## src/rtl/muldiv_unit.sv

```systemverilog
// muldiv_unit: iterative multiply/divide unit with HI/LO registers and an IDLE/RUN/FIX FSM
module muldiv_unit #(
  parameter int WIDTH = 32
) (
  input  logic             clk,
  input  logic             reset,
  input  logic [WIDTH-1:0] a,
  input  logic [WIDTH-1:0] b,
  input  logic [1:0]       op,
  input  logic             start,
  input  logic             hi_we,
  input  logic             lo_we,
  input  logic [WIDTH-1:0] wd,
  output logic [WIDTH-1:0] hi,
  output logic [WIDTH-1:0] lo,
  output logic             busy,
  output logic             done
);
  localparam int CW = $clog2(WIDTH + 1);
  typedef enum logic [1:0] {IDLE, RUN, FIX} state_t;
  state_t             state;
  logic [CW-1:0]      cnt;
  logic [WIDTH-1:0]   mb;
  logic [2*WIDTH-1:0] p;
  logic [1:0]         op_r;
  logic               neg_q, neg_r;
  logic               sg, sa, sb;
  logic [WIDTH:0]     msum, rtry, rdiff;
  logic [2*WIDTH-1:0] p_next, prod;
  logic [WIDTH-1:0]   q_fix, r_fix;
  assign busy = state != IDLE;
  // p holds {accumulator, multiplier} for multiply and {remainder, quotient} for divide
  always_comb begin
    sg     = ~op[0];
    sa     = sg & a[WIDTH-1];
    sb     = sg & b[WIDTH-1];
    msum   = {1'b0, p[2*WIDTH-1:WIDTH]} + {1'b0, (p[0] ? mb : {WIDTH{1'b0}})};
    rtry   = p[2*WIDTH-1:WIDTH-1];
    rdiff  = rtry - {1'b0, mb};
    p_next = op_r[1] ? (rdiff[WIDTH] ? {rtry[WIDTH-1:0], p[WIDTH-2:0], 1'b0}
                                     : {rdiff[WIDTH-1:0], p[WIDTH-2:0], 1'b1})
                     : {msum, p[WIDTH-1:1]};
    prod   = neg_q ? -p : p;
    q_fix  = neg_q ? -p[WIDTH-1:0] : p[WIDTH-1:0];
    r_fix  = neg_r ? -p[2*WIDTH-1:WIDTH] : p[2*WIDTH-1:WIDTH];
  end
  always_ff @(posedge clk) begin
    if (reset) begin
      state <= IDLE;
      cnt   <= '0;
      mb    <= '0;
      p     <= '0;
      op_r  <= '0;
      neg_q <= 1'b0;
      neg_r <= 1'b0;
      hi    <= '0;
      lo    <= '0;
      done  <= 1'b0;
    end else begin
      done <= 1'b0;
      case (state)
        IDLE: begin
          if (hi_we) hi <= wd;
          if (lo_we) lo <= wd;
          if (start) begin
            p     <= {{WIDTH{1'b0}}, (sa ? -a : a)};
            mb    <= sb ? -b : b;
            // a zero divisor must leave the all-ones quotient unnegated
            neg_q <= (sa ^ sb) & (|b);
            neg_r <= sa;
            op_r  <= op;
            cnt   <= '0;
            state <= RUN;
          end
        end
        RUN: begin
          p     <= p_next;
          cnt   <= cnt + 1'b1;
          state <= (cnt == CW'(WIDTH - 1)) ? FIX : RUN;
        end
        FIX: begin
          {hi, lo} <= op_r[1] ? {r_fix, q_fix} : prod;
          done     <= 1'b1;
          state    <= IDLE;
        end
        default: state <= IDLE;
      endcase
    end
  end
endmodule

```

## config.mk

```make
export PLATFORM = ihp-sg13g2
export DESIGN_NAME = muldiv_unit
export DESIGN_NICKNAME = d
export VERILOG_FILES = /design/src/rtl/muldiv_unit.sv
export SDC_FILE = /design/constraint.sdc
export NUM_CORES = 1
export LEC_CHECK = 0
export ABC_AREA = 1
export BUFFER_PORTS_ARGS = -buffer_cell sg13g2_buf_4
export CAP_MARGIN = 10
export CORE_UTILIZATION = 51
export CTS_BUF_LIST = sg13g2_buf_8 sg13g2_buf_16
export DETAILED_ROUTE_END_ITERATION = 6
export PLACE_DENSITY = 0.81
export SETUP_SLACK_MARGIN = 0.15
export SYNTH_ARGS = -nofsm -noshare
export SYNTH_HDL_FRONTEND = slang
export SYNTH_SLANG_ARGS = --single-unit
```

## constraint.sdc

```tcl
create_clock -name clk -period 4 [get_ports clk]
set_input_delay 0.2 -clock clk [delete_from_list [all_inputs] [get_ports clk]]
set_output_delay 0.2 -clock clk [all_outputs]
set_load 0.03 [all_outputs]
```

## ihp-sg13g2_excerpts/config.mk

```make
# Some lines of ihp-sg13g2/config.mk
# The design's config.mk overrides what is set with ?=.
export DONT_USE_CELLS += \
sg13g2_lgcp_1 \
sg13g2_sighold \
sg13g2_slgcp_1 \
sg13g2_dfrbp_2
export CORE_MARGIN ?= 17.5
export PLACE_DENSITY ?= 0.65
export MIN_ROUTING_LAYER    ?= Metal2
export MAX_ROUTING_LAYER    ?= Metal5
```

## ihp-sg13g2_excerpts/tech.lef

```lef
# Some lines of ihp-sg13g2/lef/sg13g2_tech.lef
LAYER Metal2
  TYPE ROUTING ;
  DIRECTION VERTICAL ;
  PITCH 0.48 ;
  WIDTH 0.20 ;
END Metal2
LAYER Metal3
  TYPE ROUTING ;
  DIRECTION HORIZONTAL ;
  PITCH 0.42 ;
  WIDTH 0.20 ;
END Metal3
LAYER Metal4
  TYPE ROUTING ;
  DIRECTION VERTICAL ;
  PITCH 0.48 ;
  WIDTH 0.20 ;
END Metal4
LAYER Metal5
  TYPE ROUTING ;
  DIRECTION HORIZONTAL ;
  PITCH 0.42 ;
  WIDTH 0.20 ;
END Metal5
# Some lines of ihp-sg13g2/lef/sg13g2_stdcell.lef
SITE CoreSite
  CLASS CORE ;
  SIZE 0.48 BY 3.78 ;
END CoreSite
```

## ihp-sg13g2_excerpts/setRC.tcl

```tcl
# Some lines of ihp-sg13g2/setRC.tcl
# kohm/um and pF/um, for estimates until the routed wires are extracted.
set_layer_rc -layer Metal2 -resistance 2.53519E-03 -capacitance 1.69121E-04
set_layer_rc -layer Metal3 -resistance 1.54329E-03 -capacitance 1.82832E-04
set_layer_rc -layer Metal4 -resistance 6.31424E-04 -capacitance 1.66454E-04
set_layer_rc -layer Metal5 -resistance 6.84051E-04 -capacitance 8.57431E-05
set_wire_rc -signal -resistance 2.07259E-03 -capacitance 1.73072E-04
set_wire_rc -clock -resistance 2.48603E-03 -capacitance 1.44812E-04
```

## ihp-sg13g2_excerpts/cells.lib

```liberty
/* An excerpt, not the whole library; the values are those that the flow read. Cells: for some kinds
   of gate, the type with the most total area after synthesis of the first run. It also covers part
   of the worst setup path after synthesis of the first run. Delay tables are given for some arcs of
   that path, cut to the rows and columns near its slews and loads. Of an arc's conditions, only
   those that set its delay on the path are kept. Further tables are examples, with their first few
   index points only. Everything else is left out. */
/* ihp-sg13g2/lib/sg13g2_stdcell_typ_1p20V_25C.lib */
library (sg13g2_stdcell_typ_1p20V_25C) {
  delay_model : table_lookup;
  capacitive_load_unit (1,pf);
  leakage_power_unit : "1pW";
  time_unit : "1ns";
  voltage_unit : "1V";
  nom_temperature : 25;
  nom_voltage : 1.2;
  operating_conditions (sg13g2_stdcell_typ_1p20V_25C) {
    process : 1;
    temperature : 25;
    voltage : 1.2;
  }
  lu_table_template (TIMING_DELAY_7x7ds1) {
    variable_1 : input_net_transition;
    variable_2 : total_output_net_capacitance;
  }
  power_lut_template (passive_POWER_7x1ds1) {
    variable_1 : input_transition_time;
  }
  cell (sg13g2_a21oi_1) {
    area : 9.072;
    cell_leakage_power : 114.477;
    pin (Y) {
      direction : "output";
      function : "!((A1*A2)+B1)";
    }
    pin (A1) {
      direction : "input";
      capacitance : 0.00301392;
      rise_capacitance : 0.00298592;
      fall_capacitance : 0.00304192;
    }
    pin (A2) {
      direction : "input";
      capacitance : 0.00304949;
      rise_capacitance : 0.00309582;
      fall_capacitance : 0.00300316;
    }
    pin (B1) {
      direction : "input";
      capacitance : 0.00287829;
      rise_capacitance : 0.0029488;
      fall_capacitance : 0.00280779;
    }
  }
  cell (sg13g2_a21oi_2) {
    area : 14.5152;
    pin (Y) {
      direction : "output";
      function : "!((A1*A2)+B1)";
      timing () {
        related_pin : "B1";
        timing_sense : negative_unate;
        timing_type : combinational;
        when : "(A1 * !A2)";
        cell_rise (TIMING_DELAY_7x7ds1) {
          index_1 ("0.0186, 0.0966, 0.174");
          index_2 ("0.001, 0.0468");
          values ( \
            "0.0401992, 0.177198", \
            "0.0660543, 0.212434", \
            "0.0811689, 0.246335" \
          );
        }
      }
    }
    pin (A1) {
      direction : "input";
      capacitance : 0.00581304;
      rise_capacitance : 0.00575811;
      fall_capacitance : 0.00586796;
    }
    pin (A2) {
      direction : "input";
      capacitance : 0.00608028;
      rise_capacitance : 0.00617136;
      fall_capacitance : 0.0059892;
    }
    pin (B1) {
      direction : "input";
      capacitance : 0.00564011;
      rise_capacitance : 0.00578165;
      fall_capacitance : 0.00549856;
    }
  }
  cell (sg13g2_buf_8) {
    area : 23.5872;
    pin (X) {
      direction : "output";
      function : "A";
      timing () {
        related_pin : "A";
        timing_sense : positive_unate;
        timing_type : combinational;
        cell_fall (TIMING_DELAY_7x7ds1) {
          index_1 ("0.0186, 0.0966");
          index_2 ("0.001, 0.1872, 0.312");
          values ( \
            "0.0630408, 0.128584, 0.164302", \
            "0.100198, 0.166951, 0.202729" \
          );
        }
      }
    }
    pin (A) {
      direction : "input";
      capacitance : 0.00856578;
      rise_capacitance : 0.00870885;
      fall_capacitance : 0.00842272;
    }
  }
  cell (sg13g2_dfrbpq_1) {
    area : 48.9888;
    cell_leakage_power : 510.516;
    pin (Q) {
      direction : "output";
      function : "IQ";
      timing () {
        related_pin : "CLK";
        timing_sense : non_unate;
        timing_type : rising_edge;
        cell_fall (TIMING_DELAY_7x7ds1) {
          index_1 ("0.0186, 0.0966");
          index_2 ("0.001, 0.0234, 0.039");
          values ( \
            "0.154285, 0.209118, 0.243731", \
            "0.191894, 0.246853, 0.281603" \
          );
        }
      }
    }
    pin (CLK) {
      direction : "input";
      capacitance : 0.00276968;
      rise_capacitance : 0.00296935;
      fall_capacitance : 0.00253673;
      internal_power () {
        rise_power (passive_POWER_7x1ds1) {
          index_1 ("0.0186, 0.0966, 0.174");
          values ( \
            "0.0110468, 0.0106605, 0.0106869" \
          );
        }
      }
    }
    pin (D) {
      direction : "input";
      capacitance : 0.00141962;
      rise_capacitance : 0.00140953;
      fall_capacitance : 0.00142972;
    }
    pin (RESET_B) {
      direction : "input";
      capacitance : 0.00508666;
      rise_capacitance : 0.00509659;
      fall_capacitance : 0.00507838;
    }
    ff (IQ,IQN) {
      clear : "RESET_B'";
      clocked_on : "CLK";
      next_state : "D";
    }
  }
  cell (sg13g2_inv_8) {
    area : 18.144;
    pin (Y) {
      direction : "output";
      function : "!(A)";
      timing () {
        related_pin : "A";
        timing_sense : negative_unate;
        timing_type : combinational;
        cell_fall (TIMING_DELAY_7x7ds1) {
          index_1 ("0.0186, 0.0966, 0.174");
          index_2 ("0.001, 0.1872");
          values ( \
            "0.0159371, 0.0723144", \
            "0.0310848, 0.117886", \
            "0.0387197, 0.151832" \
          );
        }
      }
    }
    pin (A) {
      direction : "input";
      capacitance : 0.0224507;
      rise_capacitance : 0.0228521;
      fall_capacitance : 0.0220493;
    }
  }
  cell (sg13g2_nand2_1) {
    area : 7.2576;
    cell_leakage_power : 81.2456;
    pin (Y) {
      direction : "output";
      function : "!(A*B)";
    }
    pin (A) {
      direction : "input";
      capacitance : 0.00288593;
      rise_capacitance : 0.00292764;
      fall_capacitance : 0.00284422;
    }
    pin (B) {
      direction : "input";
      capacitance : 0.00297812;
      rise_capacitance : 0.00309603;
      fall_capacitance : 0.0028602;
    }
  }
  cell (sg13g2_nor2_2) {
    area : 10.8864;
    pin (Y) {
      direction : "output";
      function : "!(A+B)";
      timing () {
        related_pin : "A";
        timing_sense : negative_unate;
        timing_type : combinational;
        cell_rise (TIMING_DELAY_7x7ds1) {
          index_1 ("0.0186, 0.0966");
          index_2 ("0.001, 0.0234");
          values ( \
            "0.0393946, 0.106203", \
            "0.0627281, 0.136898" \
          );
        }
      }
    }
    pin (A) {
      direction : "input";
      capacitance : 0.00580332;
      rise_capacitance : 0.0057576;
      fall_capacitance : 0.00584904;
    }
    pin (B) {
      direction : "input";
      capacitance : 0.00560432;
      rise_capacitance : 0.00575112;
      fall_capacitance : 0.00545751;
    }
  }
  cell (sg13g2_o21ai_1) {
    area : 9.072;
    cell_leakage_power : 126.64;
    pin (Y) {
      direction : "output";
      function : "!((A1+A2)*B1)";
    }
    pin (A1) {
      direction : "input";
      capacitance : 0.00337155;
      rise_capacitance : 0.00346418;
      fall_capacitance : 0.00327892;
    }
    pin (A2) {
      direction : "input";
      capacitance : 0.0033406;
      rise_capacitance : 0.00352754;
      fall_capacitance : 0.00315366;
    }
    pin (B1) {
      direction : "input";
      capacitance : 0.00320963;
      rise_capacitance : 0.00329962;
      fall_capacitance : 0.00311964;
    }
  }
}
```

# == Use of the excerpt's cells after synthesis of the first run ==
# synth_cell_usage
cell,n,total_area_um2
dfrbpq_1,172,8426.1
nand2_1,427,3099.0
a21oi_1,258,2340.6
o21ai_1,234,2122.8
nor2_2,18,196.0
a21oi_2,5,72.6
buf_8,3,70.8
inv_8,1,18.1
types not in the excerpt (25),1051,9422.2
all cells,2169,25768.1

# == Cell delays on the worst setup path before layout of the first run ==
# No wires, ideal clock.
# synth_path_start
path_type,reg2reg
launch_clock_arrival_ns,0.0000
# synth_arcs
cell,pins,edge_in_out,input_slew_ns,load_pF,arc_delay_ns,out_arrival_ns
dfrbpq_1,CLK -> Q,rise -> fall,0.0000,0.0084,0.1635,0.1635
buf_8,A -> X,fall -> fall,0.0358,0.0225,0.0788,0.2423
nor2_2,A -> Y,fall -> rise,0.0246,0.0117,0.0733,0.3156
nand3_1,A -> Y,rise -> fall,0.0667,0.0113,0.1258,0.4414
nor2_2,B -> Y,fall -> rise,0.1212,0.0115,0.0957,0.5371
nand2_2,A -> Y,rise -> fall,0.0810,0.0113,0.0709,0.6081
nor2_2,B -> Y,fall -> rise,0.0560,0.0116,0.0763,0.6844
nand3_1,A -> Y,rise -> fall,0.0710,0.0113,0.1275,0.8119
nor2_2,B -> Y,fall -> rise,0.1217,0.0093,0.0874,0.8993
inv_2,A -> Y,rise -> fall,0.0730,0.0083,0.0410,0.9403
nor2_2,B -> Y,fall -> rise,0.0282,0.0093,0.0595,0.9998
inv_2,A -> Y,rise -> fall,0.0588,0.0083,0.0370,1.0368
[22 not listed],--,--,--,--,--,--
nand2_2,A -> Y,rise -> fall,0.0576,0.0090,0.0577,2.3824
o21ai_1,A2 -> Y,fall -> rise,0.0458,0.0087,0.1238,2.5063
buf_8,A -> X,rise -> rise,0.1239,0.0398,0.1179,2.6242
inv_8,A -> Y,rise -> fall,0.0376,0.0142,0.0242,2.6484
a21oi_2,B1 -> Y,fall -> rise,0.0151,0.0115,0.0702,2.7186
nand2_2,A -> Y,rise -> fall,0.0749,0.0117,0.0698,2.7884
a21oi_2,B1 -> Y,fall -> rise,0.0559,0.0126,0.0884,2.8768
o21ai_1,B1 -> Y,rise -> fall,0.0827,0.0106,0.0947,2.9715
a21oi_2,B1 -> Y,fall -> rise,0.0880,0.0084,0.0867,3.0582
o21ai_1,B1 -> Y,rise -> fall,0.0711,0.0051,0.0640,3.1222
xnor2_1,B -> Y,fall -> fall,0.0552,0.0032,0.0959,3.2181
o21ai_1,A2 -> Y,fall -> rise,0.0414,0.0014,0.0700,3.2881
# synth_capture
arrival_ns,3.2881
required_ns,3.8717
setup_slack_ns,0.5836

==> qor.yml, run 1 <==
clock_network:
  clock_sinks: 172
  htreeDepth: 5
  max-clock-path-buffers: 3
  clk_transition_reported_paths_ps: 30
  cts_buffers: 49
  clockRootBuffer: "buf_8"
  cts_tree: "built"
  clock_latency_ps: 380
sta:
  max_freq_mhz: 258
  tns_ps: 0
  fin_crit_ps: 3870
  slew_headroom: 0.845
  setup_viol: 0
  finalCritPeriodShare: 0.968
  drv_fanout: 1
  drv_slew: 0
  finClkSkew_ps: 22.2
  fin_ws_ps: 127
  hold_slack_ps: 42.1
  tightest_slew_ps: 388
  hold_viol_final: 0
  rsz0062_at_grt: "yes"
placed_design:
  portBuffers: 168
  hpwlAfterDp_um: 53400
  dpl-instance-area_um2: 29000
  dp_slack_ps: 126
  gp_congestion: 0.577
  place_inst: 2490
detailed_routing:
  dr.pass1.iters: 5
  drc: 0
  vias: 16200
  vias_per_cell: 6.15
  antenna_violating_nets_post_route: 0
  wl_per_cell_um: 25.4
  wl_um: 66900
  drtIter0Drc: 1361
floorplan:
  ios: 169
  num_rows: 59
  die_x_um: 260
  nWellTaps: 0
  core_area_um2: 50000
  start_util: 0.515
  die_h_um: 260
  fp.dieArea_um2: 67500
cells_and_area:
  final_common_cell: "nand2_1"
  nets: 2729
  layout_common_cells: "nand2_1 (404), a21oi_1 (247), o21ai_1 (234)"
  layoutNonFillerInstCount: 2636
  synthToLayoutAreaGrowth_pct: 22.2
  utilization: 0.630
  seq_area_um2: 8440
  num_antenna_cells: 0
  drive_gt1_frac: 0.125
  multi_input_area_um2: 14800
  n_fill_cell: 2638
  design_area_um2: 31500
yosys:
  ys_seq_area_frac: 0.327
  yosys_register_bits: 172
  synth_area_um2: 25800
  yosysWarnings: 1
  syn_inst: 2169
  avgSynthCellArea_um2: 11.9
  synth_cell_type_count: 33
global_route:
  antenna_found_initial: 0
  grt_max_degree: 17
  grt_pass1_wl_um: 100000
  globalRoute.totalOverflow: 0
  grtUsageTotal: 0.124
  first_global_vias: 15000
pwr:
  pwr-share-seq: 0.477
  p_sw_mw: 1.30
  swShare: 0.243
  report.power.total_mw: 5.35
  pwr-share-comb: 0.186
  p_leak_nw: 1350
  p_int_mw: 4.04
  p_clk_frac: 0.337
  p_per_area_nw_per_um2: 170
  ir_drop_v: 0.00337
setup_path:
  cp-startpoint: "p[1]"
  cpMostUsedCell: "nor2_2"
  crit_path_end: "hi[29]"
  critPathKind: "reg -> reg"
  crit_fanout: 4
  end_kind: "flip-flop"
  cp.required_ps: 4250
  r2r-end: "hi[29]"
  r2r_slack_ps: 130
  max_stage_delay_ps: 190
  slowest_stage: "dfrbpq_2"
  arrival_ps: 4120
  r2r-start: "p[1]"
  cp-start-kind: "flip-flop"
  reg2reg_depth: 44
hold_path:
  min_from: "b[0]"
  hold_path.class: "in -> reg"
job:
  drv_cap: 0
status:
  violations: "fanout limit"
  outcome: "complete, but fails checks"
## synth_stat cells
| library cell | count | area, um^2 |
|---|---|---|
| a22oi_1 | 47 | 510 |
| buf_2 | 18 | 163 |
| inv_1 | 195 | 1060 |
| a21o_1 | 2 | 25.4 |
| inv_2 | 11 | 79.8 |
| nor2_1 | 201 | 1460 |
| or2_1 | 1 | 9.07 |
| a21oi_2 | 5 | 72.6 |
| nor4_1 | 6 | 65.3 |
| nor2_2 | 18 | 196 |
| nand2b_2 | 1 | 14.5 |
| nor2b_1 | 61 | 553 |
| nand3b_1 | 18 | 229 |
| xnor2_1 | 85 | 1230 |
| nand3_1 | 98 | 889 |
| dfrbpq_1 | 172 | 8430 |
| buf_1 | 114 | 827 |
| inv_8 | 1 | 18.1 |
| nand2b_1 | 28 | 254 |
| buf_8 | 3 | 70.8 |
| o21ai_1 | 234 | 2120 |
| buf_4 | 34 | 494 |
| dlygate4sd2_1 | 1 | 14.5 |
| nor3_1 | 54 | 490 |
| a21oi_1 | 258 | 2340 |
| nor2b_2 | 1 | 12.7 |
| nand2_2 | 9 | 98.0 |
| and3_1 | 2 | 25.4 |
| nand4_1 | 2 | 21.8 |
| tiehi | 1 | 7.26 |
| nand2_1 | 427 | 3100 |
| a221oi_1 | 41 | 595 |
| xor2_1 | 20 | 290 |
## cell type report
type                       instances  share of cell area
inverter                         207              0.0379
timing repair buffer             405               0.136
tie                              172              0.0396
clock inverter                    12             0.00207
clock buffer                      49              0.0477
multi-input combinational       1619               0.469
sequential                       172               0.268
## power by group through the flow
stage               registers, mW  logic, mW  clock network, mW
finish                       2.55      0.993               1.80
global route                 2.56       1.09               1.89
CTS                          2.55      0.899               1.80
detailed placement           2.57      0.890                  0
global placement             2.56      0.865                  0
floorplan                    2.55      0.616                  0
## cell families (layout without fill, tap and decap cells)
group,Yosys count,in the layout,share of synthesized area
xor+xnor,105,105,0.0591
other cells,1,172,0.000282
simple gates,927,927,0.288
buf+inv,377,673,0.106
flops,172,172,0.327
compound gates,587,587,0.220
## worst min-delay path by stage
stage             end  slack [ps]  depth (start not counted)
2_1_floorplan   neg_r         270                          2
3_3_place_gp   cnt[4]         280                          2
3_5_place_dp   cnt[4]         290                          2
4_1_cts        mb[31]           2                          3
5_1_grt         p[17]          20                          3
6_report        mb[0]          40                          3
## per-layer routing
metal	part of all wire	GRT usage	up-vias	wire, um
Metal5	0.0038	0	-	254
Metal4	0.085	0.00846	26	5650
Metal3	0.44	0.197	845	29300
Metal2	0.47	0.302	7333	31700
Metal1	-	-	8015	-
## state kept, by name, indices dropped and copies added, names as in the netlist
signal and flops:
p 64, hi 32, lo 32, mb 32, cnt 6, state 2
done 1, neg_q 1, neg_r 1, op_r 1
## critical path: cells and delay by family, from the launching register on
kind | cells | cell delay [ps]
simple gates | 28 | 2390
buf+inv | 9 | 460
flops | 1 | 190
compound gates | 6 | 590
xor+xnor | 1 | 120
## repair_timing
action / in CTS / in global routing
endpoints found under the setup margin: 5 / 59
endpoints found under the hold margin: 5 / 1
pin swaps: 1 / 26
hold buffers: 2 / 1
resized for setup: 0 / 76
setup buffers: 1 / 81
No activity file was read; power rests on OpenSTA's default activity.
==> run 2: changes to the inputs <==
--- a/config.mk
+++ b/config.mk
@@ -11,7 +11,7 @@
 export CORE_UTILIZATION = 51
 export CTS_BUF_LIST = sg13g2_buf_8 sg13g2_buf_16
 export DETAILED_ROUTE_END_ITERATION = 6
-export PLACE_DENSITY = 0.81
+export PLACE_DENSITY = 0.84
 export SETUP_SLACK_MARGIN = 0.15
 export SYNTH_ARGS = -nofsm -noshare
 export SYNTH_HDL_FRONTEND = slang
==> constraint.sdc (replaced) <==
create_clock -name clk -period 3.3 [get_ports clk]
set_input_delay 0.165 -clock clk [delete_from_list [all_inputs] [get_ports clk]]
set_output_delay 0.165 -clock clk [all_outputs]
set_load 0.03 [all_outputs]
==> run 2 against run 1 <==
The flow finishes with violations (fanout limit, setup timing). Critical path depth stayed put. Via count is 49% higher. Non-clock buffer count is 710 higher. Sequential power is 22% higher. Clock power is 31% higher. First-iteration DRC count grew to 2.8 times the previous value. Core utilization is 15 points higher. Combinational power is 100% higher. Register-to-register slack worse by 1500 ps. Critical path type unchanged. Critical endpoint is now hi[28].
==> qor.yml, run 2 (synthesis results as in run 1) <==
sta:
  tns_ps: -75870
  setup_viol: 77
  tightest_slew_ps: 527
  hold_viol_final: 0
  rsz0062_at_grt: "yes"
  fin_ws_ps: -1410
  drv_slew: 0
  drv_fanout: 1
  slew_headroom: 0.790
  fin_crit_ps: 4710
  finalCritPeriodShare: 1.43
  max_freq_mhz: 212
  finClkSkew_ps: 33.8
floorplan:
  start_util: 0.515
  die_x_um: 260
  die_h_um: 260
  num_rows: 59
  ios: 169
  core_area_um2: 50000
  fp.dieArea_um2: 67500
  nWellTaps: 0
clock_network:
  htreeDepth: 5
  max-clock-path-buffers: 3
  cts_tree: "built"
  clk_transition_reported_paths_ps: 40
  clock_latency_ps: 410
  clockRootBuffer: "buf_8"
  cts_buffers: 49
  clock_sinks: 172
placed_design:
  gp_congestion: 0.578
  dp_slack_ps: -196
  dpl-instance-area_um2: 30400
  hpwlAfterDp_um: 54200
  portBuffers: 168
cells_and_area:
  num_antenna_cells: 0
  n_fill_cell: 1690
  synthToLayoutAreaGrowth_pct: 51.2
  largest_register_ffs: 64
  utilization: 0.779
  regMostFlops: "p"
  nets: 3439
  design_area_um2: 39000
  layout_common_cells: "buf_1 (705), nand2_1 (342), o21ai_1 (234)"
  multi_input_area_um2: 15400
  seq_area_um2: 8440
  final_common_cell: "buf_1"
  drive_gt1_frac: 0.199
setup_path:
  r2r-end: "hi[28]"
  r2r_slack_ps: -1410
  max_stage_delay_ps: 210
  crit_path_end: "hi[28]"
  cp.required_ps: 3550
  crit_fanout: 4
  slowest_stage: "dfrbpq_1"
  cp-start-kind: "flip-flop"
  cp-startpoint: "p[1]"
  arrival_ps: 4960
  r2r-start: "p[1]"
  end_kind: "flip-flop"
  cpMostUsedCell: "nor2_2"
  reg2reg_depth: 44
  critPathKind: "reg -> reg"
status:
  violations: "fanout limit, setup timing"
  outcome: "complete, but fails checks"
hold_path:
  hold_depth: 3
  min_from: "a[12]"
  hold_path.class: "in -> reg"
global_route:
  first_global_vias: 19300
  grt_pass1_wl_um: 140000
  antenna_found_initial: 0
  globalRoute.totalOverflow: 0
  grtUsageTotal: 0.178
  grt_max_degree: 17
pwr:
  ir_drop_v: 0.00447
  p_per_area_nw_per_um2: 192
  report.power.total_mw: 7.47
  p_leak_nw: 1110
detailed_routing:
  wl_per_cell_um: 35.2
  vias_per_cell: 7.23
  vias: 24200
  drtIter0Drc: 3758
  wl_um: 118000
  antenna_violating_nets_post_route: 0
  drc: 0
  dr.pass1.iters: 5
job:
  drv_cap: 0
==> run 2: cell types whose count changed in the layout (fill, tap and decap cells not counted), moves of 62 or more <==
cell     delta
buf_1     +484
buf_8      +67
nand2_2    +62
buf_2     +132
nand2_1    -62
==> run 2: routing by layer <==
layer   wire, um  global-route usage
Metal4     33600              0.0748
Metal3     39500               0.232
Metal2     43000               0.435
Metal5      1780            0.000810
==> run 2: per-stage QoR <==
stage,hold WS (ps),instances
after floorplan,264,2340
after detailed placement,293,2670
final,29.1,3346
after CTS,1.10,3244
after global placement,283,2670
after global routing,3.21,3346
==> run 2: repair_timing <==
item,4_1_cts,5_1_grt
endpoints found under the hold margin,16,12
resized for setup,87,379
pin swaps,35,117
setup buffers,497,90
hold buffers,16,12
endpoints found under the setup margin,63,88
==> run 2: how the worst min path moves through the flow <==
stage,end,slack [ps]
2_1_floorplan,op_r[1],260
3_3_place_gp,cnt[4],280
3_5_place_dp,cnt[4],290
4_1_cts,mb[21],1
5_1_grt,p[12],3
6_report,p[12],30
==> run 2: power breakdown <==
group | internal [mW] | switching (mW)
Clock | 1.45 | 0.900
Combinational | 0.836 | 1.17
Sequential | 2.99 | 0.120
==> run 2: layout make-up <==
class	instances	area share
timing repair buffer	1115	0.286
sequential	172	0.217
clock inverter	12	0.00168
inverter	207	0.0301
multi-input combinational	1619	0.395
tie	172	0.0320
clock buffer	49	0.0386
==> run 2: worst max-delay path: cells and delay by family (launching register included) <==
family	cells	cell delay, ps
simple gates	29	2770
buf+inv	9	660
compound gates	6	950
flops	1	210
==> run 3: changes to the inputs <==
--- a/config.mk
+++ b/config.mk
@@ -5,13 +5,12 @@
 export SDC_FILE = /design/constraint.sdc
 export NUM_CORES = 1
 export LEC_CHECK = 0
-export ABC_AREA = 1
 export BUFFER_PORTS_ARGS = -buffer_cell sg13g2_buf_4
 export CAP_MARGIN = 10
 export CORE_UTILIZATION = 51
 export CTS_BUF_LIST = sg13g2_buf_8 sg13g2_buf_16
 export DETAILED_ROUTE_END_ITERATION = 6
-export PLACE_DENSITY = 0.84
+export PLACE_DENSITY = 0.83
 export SETUP_SLACK_MARGIN = 0.15
 export SYNTH_ARGS = -nofsm -noshare
 export SYNTH_HDL_FRONTEND = slang
==> run 3 against run 2 <==
The flow finishes with violations (fanout limit). Flip-flop and latch count unchanged. Sequential share of layout area rose by 3.5 points. Clock skew decreased by 24 ps. Total power decreased by 14%. Clock power down 6%. First-iteration DRC count decreased by 59%. Count of clock-buffer cells in the layout unchanged. Non-clock buffer count decreased by 727. Highest routed layer unchanged.
==> qor.yml, run 3 <==
status:
  outcome: "complete, but fails checks"
  violations: "fanout limit"
clock_network:
  clockRootBuffer: "buf_8"
  cts_tree: "built"
  max-clock-path-buffers: 3
  cts_resized: 0
  cts_buffers: 49
  postCtsSetupBuffers: 0
  clock_sinks: 172
  clock_latency_ps: 370
  htreeDepth: 5
  clk_transition_reported_paths_ps: 30
pwr:
  p_per_area_nw_per_um2: 191
  p_clk_frac: 0.346
  p_leak_nw: 1570
  swShare: 0.238
  pwr-share-comb: 0.174
  pwr-share-seq: 0.480
  p_sw_mw: 1.52
  p_int_mw: 4.87
  ir_drop_v: 0.00370
sta:
  rsz0062_at_grt: "no"
  drv_slew: 0
  hold_viol_final: 0
  drv_fanout: 1
  fin_ws_ps: 372
  tightest_slew_ps: 495
  tns_ps: 0
  slew_headroom: 0.803
  finalCritPeriodShare: 0.887
  setup_viol: 0
  max_freq_mhz: 342
  finClkSkew_ps: 10.2
  fin_crit_ps: 2930
detailed_routing:
  drtIter0Drc: 1559
  wl_per_cell_um: 28.1
  wl_um: 74700
  vias_per_cell: 6.48
  drc: 0
  dr.pass1.iters: 7
  vias: 17200
  antenna_violating_nets_post_route: 0
floorplan:
  die_x_um: 273
  nWellTaps: 0
  die_h_um: 273
  num_rows: 62
  core_area_um2: 55600
  fp.dieArea_um2: 74300
  start_util: 0.518
  ios: 169
placed_design:
  dp_slack_ps: 504
  hpwlAfterDp_um: 60500
  gp_congestion: 0.544
  place_inst: 2597
  dpl-instance-area_um2: 31900
  portBuffers: 168
cells_and_area:
  num_antenna_cells: 0
  layout_common_cells: "nor2_1 (280), nand2_1 (253), o21ai_1 (231)"
  layoutNonFillerInstCount: 2659
  synthToLayoutAreaGrowth_pct: 16.4
  drive_gt1_frac: 0.0857
  nets: 2752
  largest_register_ffs: 64
  regMostFlops: "p"
  n_fill_cell: 3002
  final_common_cell: "nor2_1"
  design_area_um2: 33500
yosys:
  synth_top_flop_cell: "dfrbpq_1"
  netlist_top_cells_area: "dfrbpq_1 (29%), xnor2_1 (8.3%), o21ai_1 (7.3%)"
  syn_inst: 2316
  yosys_register_bits: 172
  yosysMostFrequentCell: "nor2_1"
  synth_area_leader_cell: "dfrbpq_1"
  yosys.area.top_type_share: 0.293
  ys_seq_area_frac: 0.293
  synth_commonest_cells: "nor2_1 (280), nand2_1 (253), buf_1 (246), o21ai_1 (231), a21oi_1 (211)"
  avgSynthCellArea_um2: 12.4
  synth_cell_type_count: 34
  yosysWarnings: 1
  synth_area_um2: 28800
hold_path:
  hold_path.class: "in -> reg"
setup_path:
  crit_fanout: 7
  end_kind: "flip-flop"
  arrival_ps: 3170
  cp.required_ps: 3540
  cp-start-kind: "flip-flop"
  critPathKind: "reg -> reg"
global_route:
  grt_max_degree: 17
  grt_util_metal4: 0.0114
  metal2_usage: 0.315
  grt_pass1_wl_um: 115000
  antenna_found_initial: 0
  grt-busiest-layer: "Metal2"
  grtUsageTotal: 0.130
  globalRoute.totalOverflow: 0
  first_global_vias: 16500
  gr-usage-metal3: 0.204
job:
  drv_cap: 0
run 3: cell count changes after synthesis, moves of 44 or more:
cell / change
inv_1: -114
xor2_1: +47
a21oi_1: -47
mux2_1: +68
nand2_1: -174
xnor2_1: +79
nand3_1: -44
buf_1: +132
nor2_1: +79
run 3: final cells by class:
cell class | count | area, um^2 | share of cell area
clock inverter | 12 | 65.3 | 0.00195
multi-input combinational | 1785 | 17800 | 0.531
sequential | 172 | 8430 | 0.252
tie | 172 | 1250 | 0.0373
inverter | 81 | 441 | 0.0132
timing repair buffer | 388 | 4040 | 0.121
clock buffer | 49 | 1500 | 0.0449
run 3: power groups by stage:
stage / logic, mW / registers (mW) / clock network, mW
floorplan: 0.774 / 3.05 / 0
global placement: 1.05 / 3.08 / 0
detailed placement: 1.08 / 3.09 / 0
CTS: 1.09 / 3.07 / 2.21
global route: 1.21 / 3.08 / 2.31
finish: 1.11 / 3.07 / 2.22
run 3: per-layer routing:
metal / wire length (um) / share of wire
Metal5: 353 / 0.0047
Metal4: 7020 / 0.094
Metal3: 32200 / 0.43
Metal2: 35100 / 0.47
run 3: kinds of logic (layout without fill, tap and decap cells):
group | Yosys count | after routing | synth area share
simple gates | 934 | 934 | 0.273
mux | 68 | 68 | 0.0429
buf+inv | 358 | 530 | 0.0899
flops | 172 | 172 | 0.293
other cells | 1 | 172 | 0.000252
compound gates | 552 | 552 | 0.185
xor+xnor | 231 | 231 | 0.116
run 3: worst max-delay path, cell delays in order (launching register included):
cell and delay, ps:
dfrbpq_1 250, nor2b_1 170, a21oi_1 190, a221oi_1 200, o21ai_1 200, a221oi_1 350
o21ai_1 250, a21oi_2 150, mux2_1 210, nand2_1 130, buf_1 200, buf_1 140
nand2_1 70, xnor2_1 100, a22oi_1 100, a21oi_1 80
run 3: timing repair:
item / in CTS / in global routing
hold endpoints to repair: 1 / 0
hold buffers: 1 / 0
setup endpoints to repair: 0 / 0
run 3: final timing paths:
check             startpoint  slack (ps)  endpoint  depth (start not counted)
setup / recovery       mb[0]         370     p[52]                         15
hold / removal         a[31]          30     p[31]                          3
setup reg to reg       mb[0]         370     p[52]                         15
hold reg to reg       cnt[5]         290  state[1]                          1
run 3: metrics by stage:
stage,hold slack [ps],utilization,power (mW)
floorplan,260,-,3.83
global placement,276,0.574,4.14
detailed placement,283,0.574,4.17
CTS,8.03,0.603,6.37
global route,14.9,0.603,6.60
finish,29.3,0.603,6.40
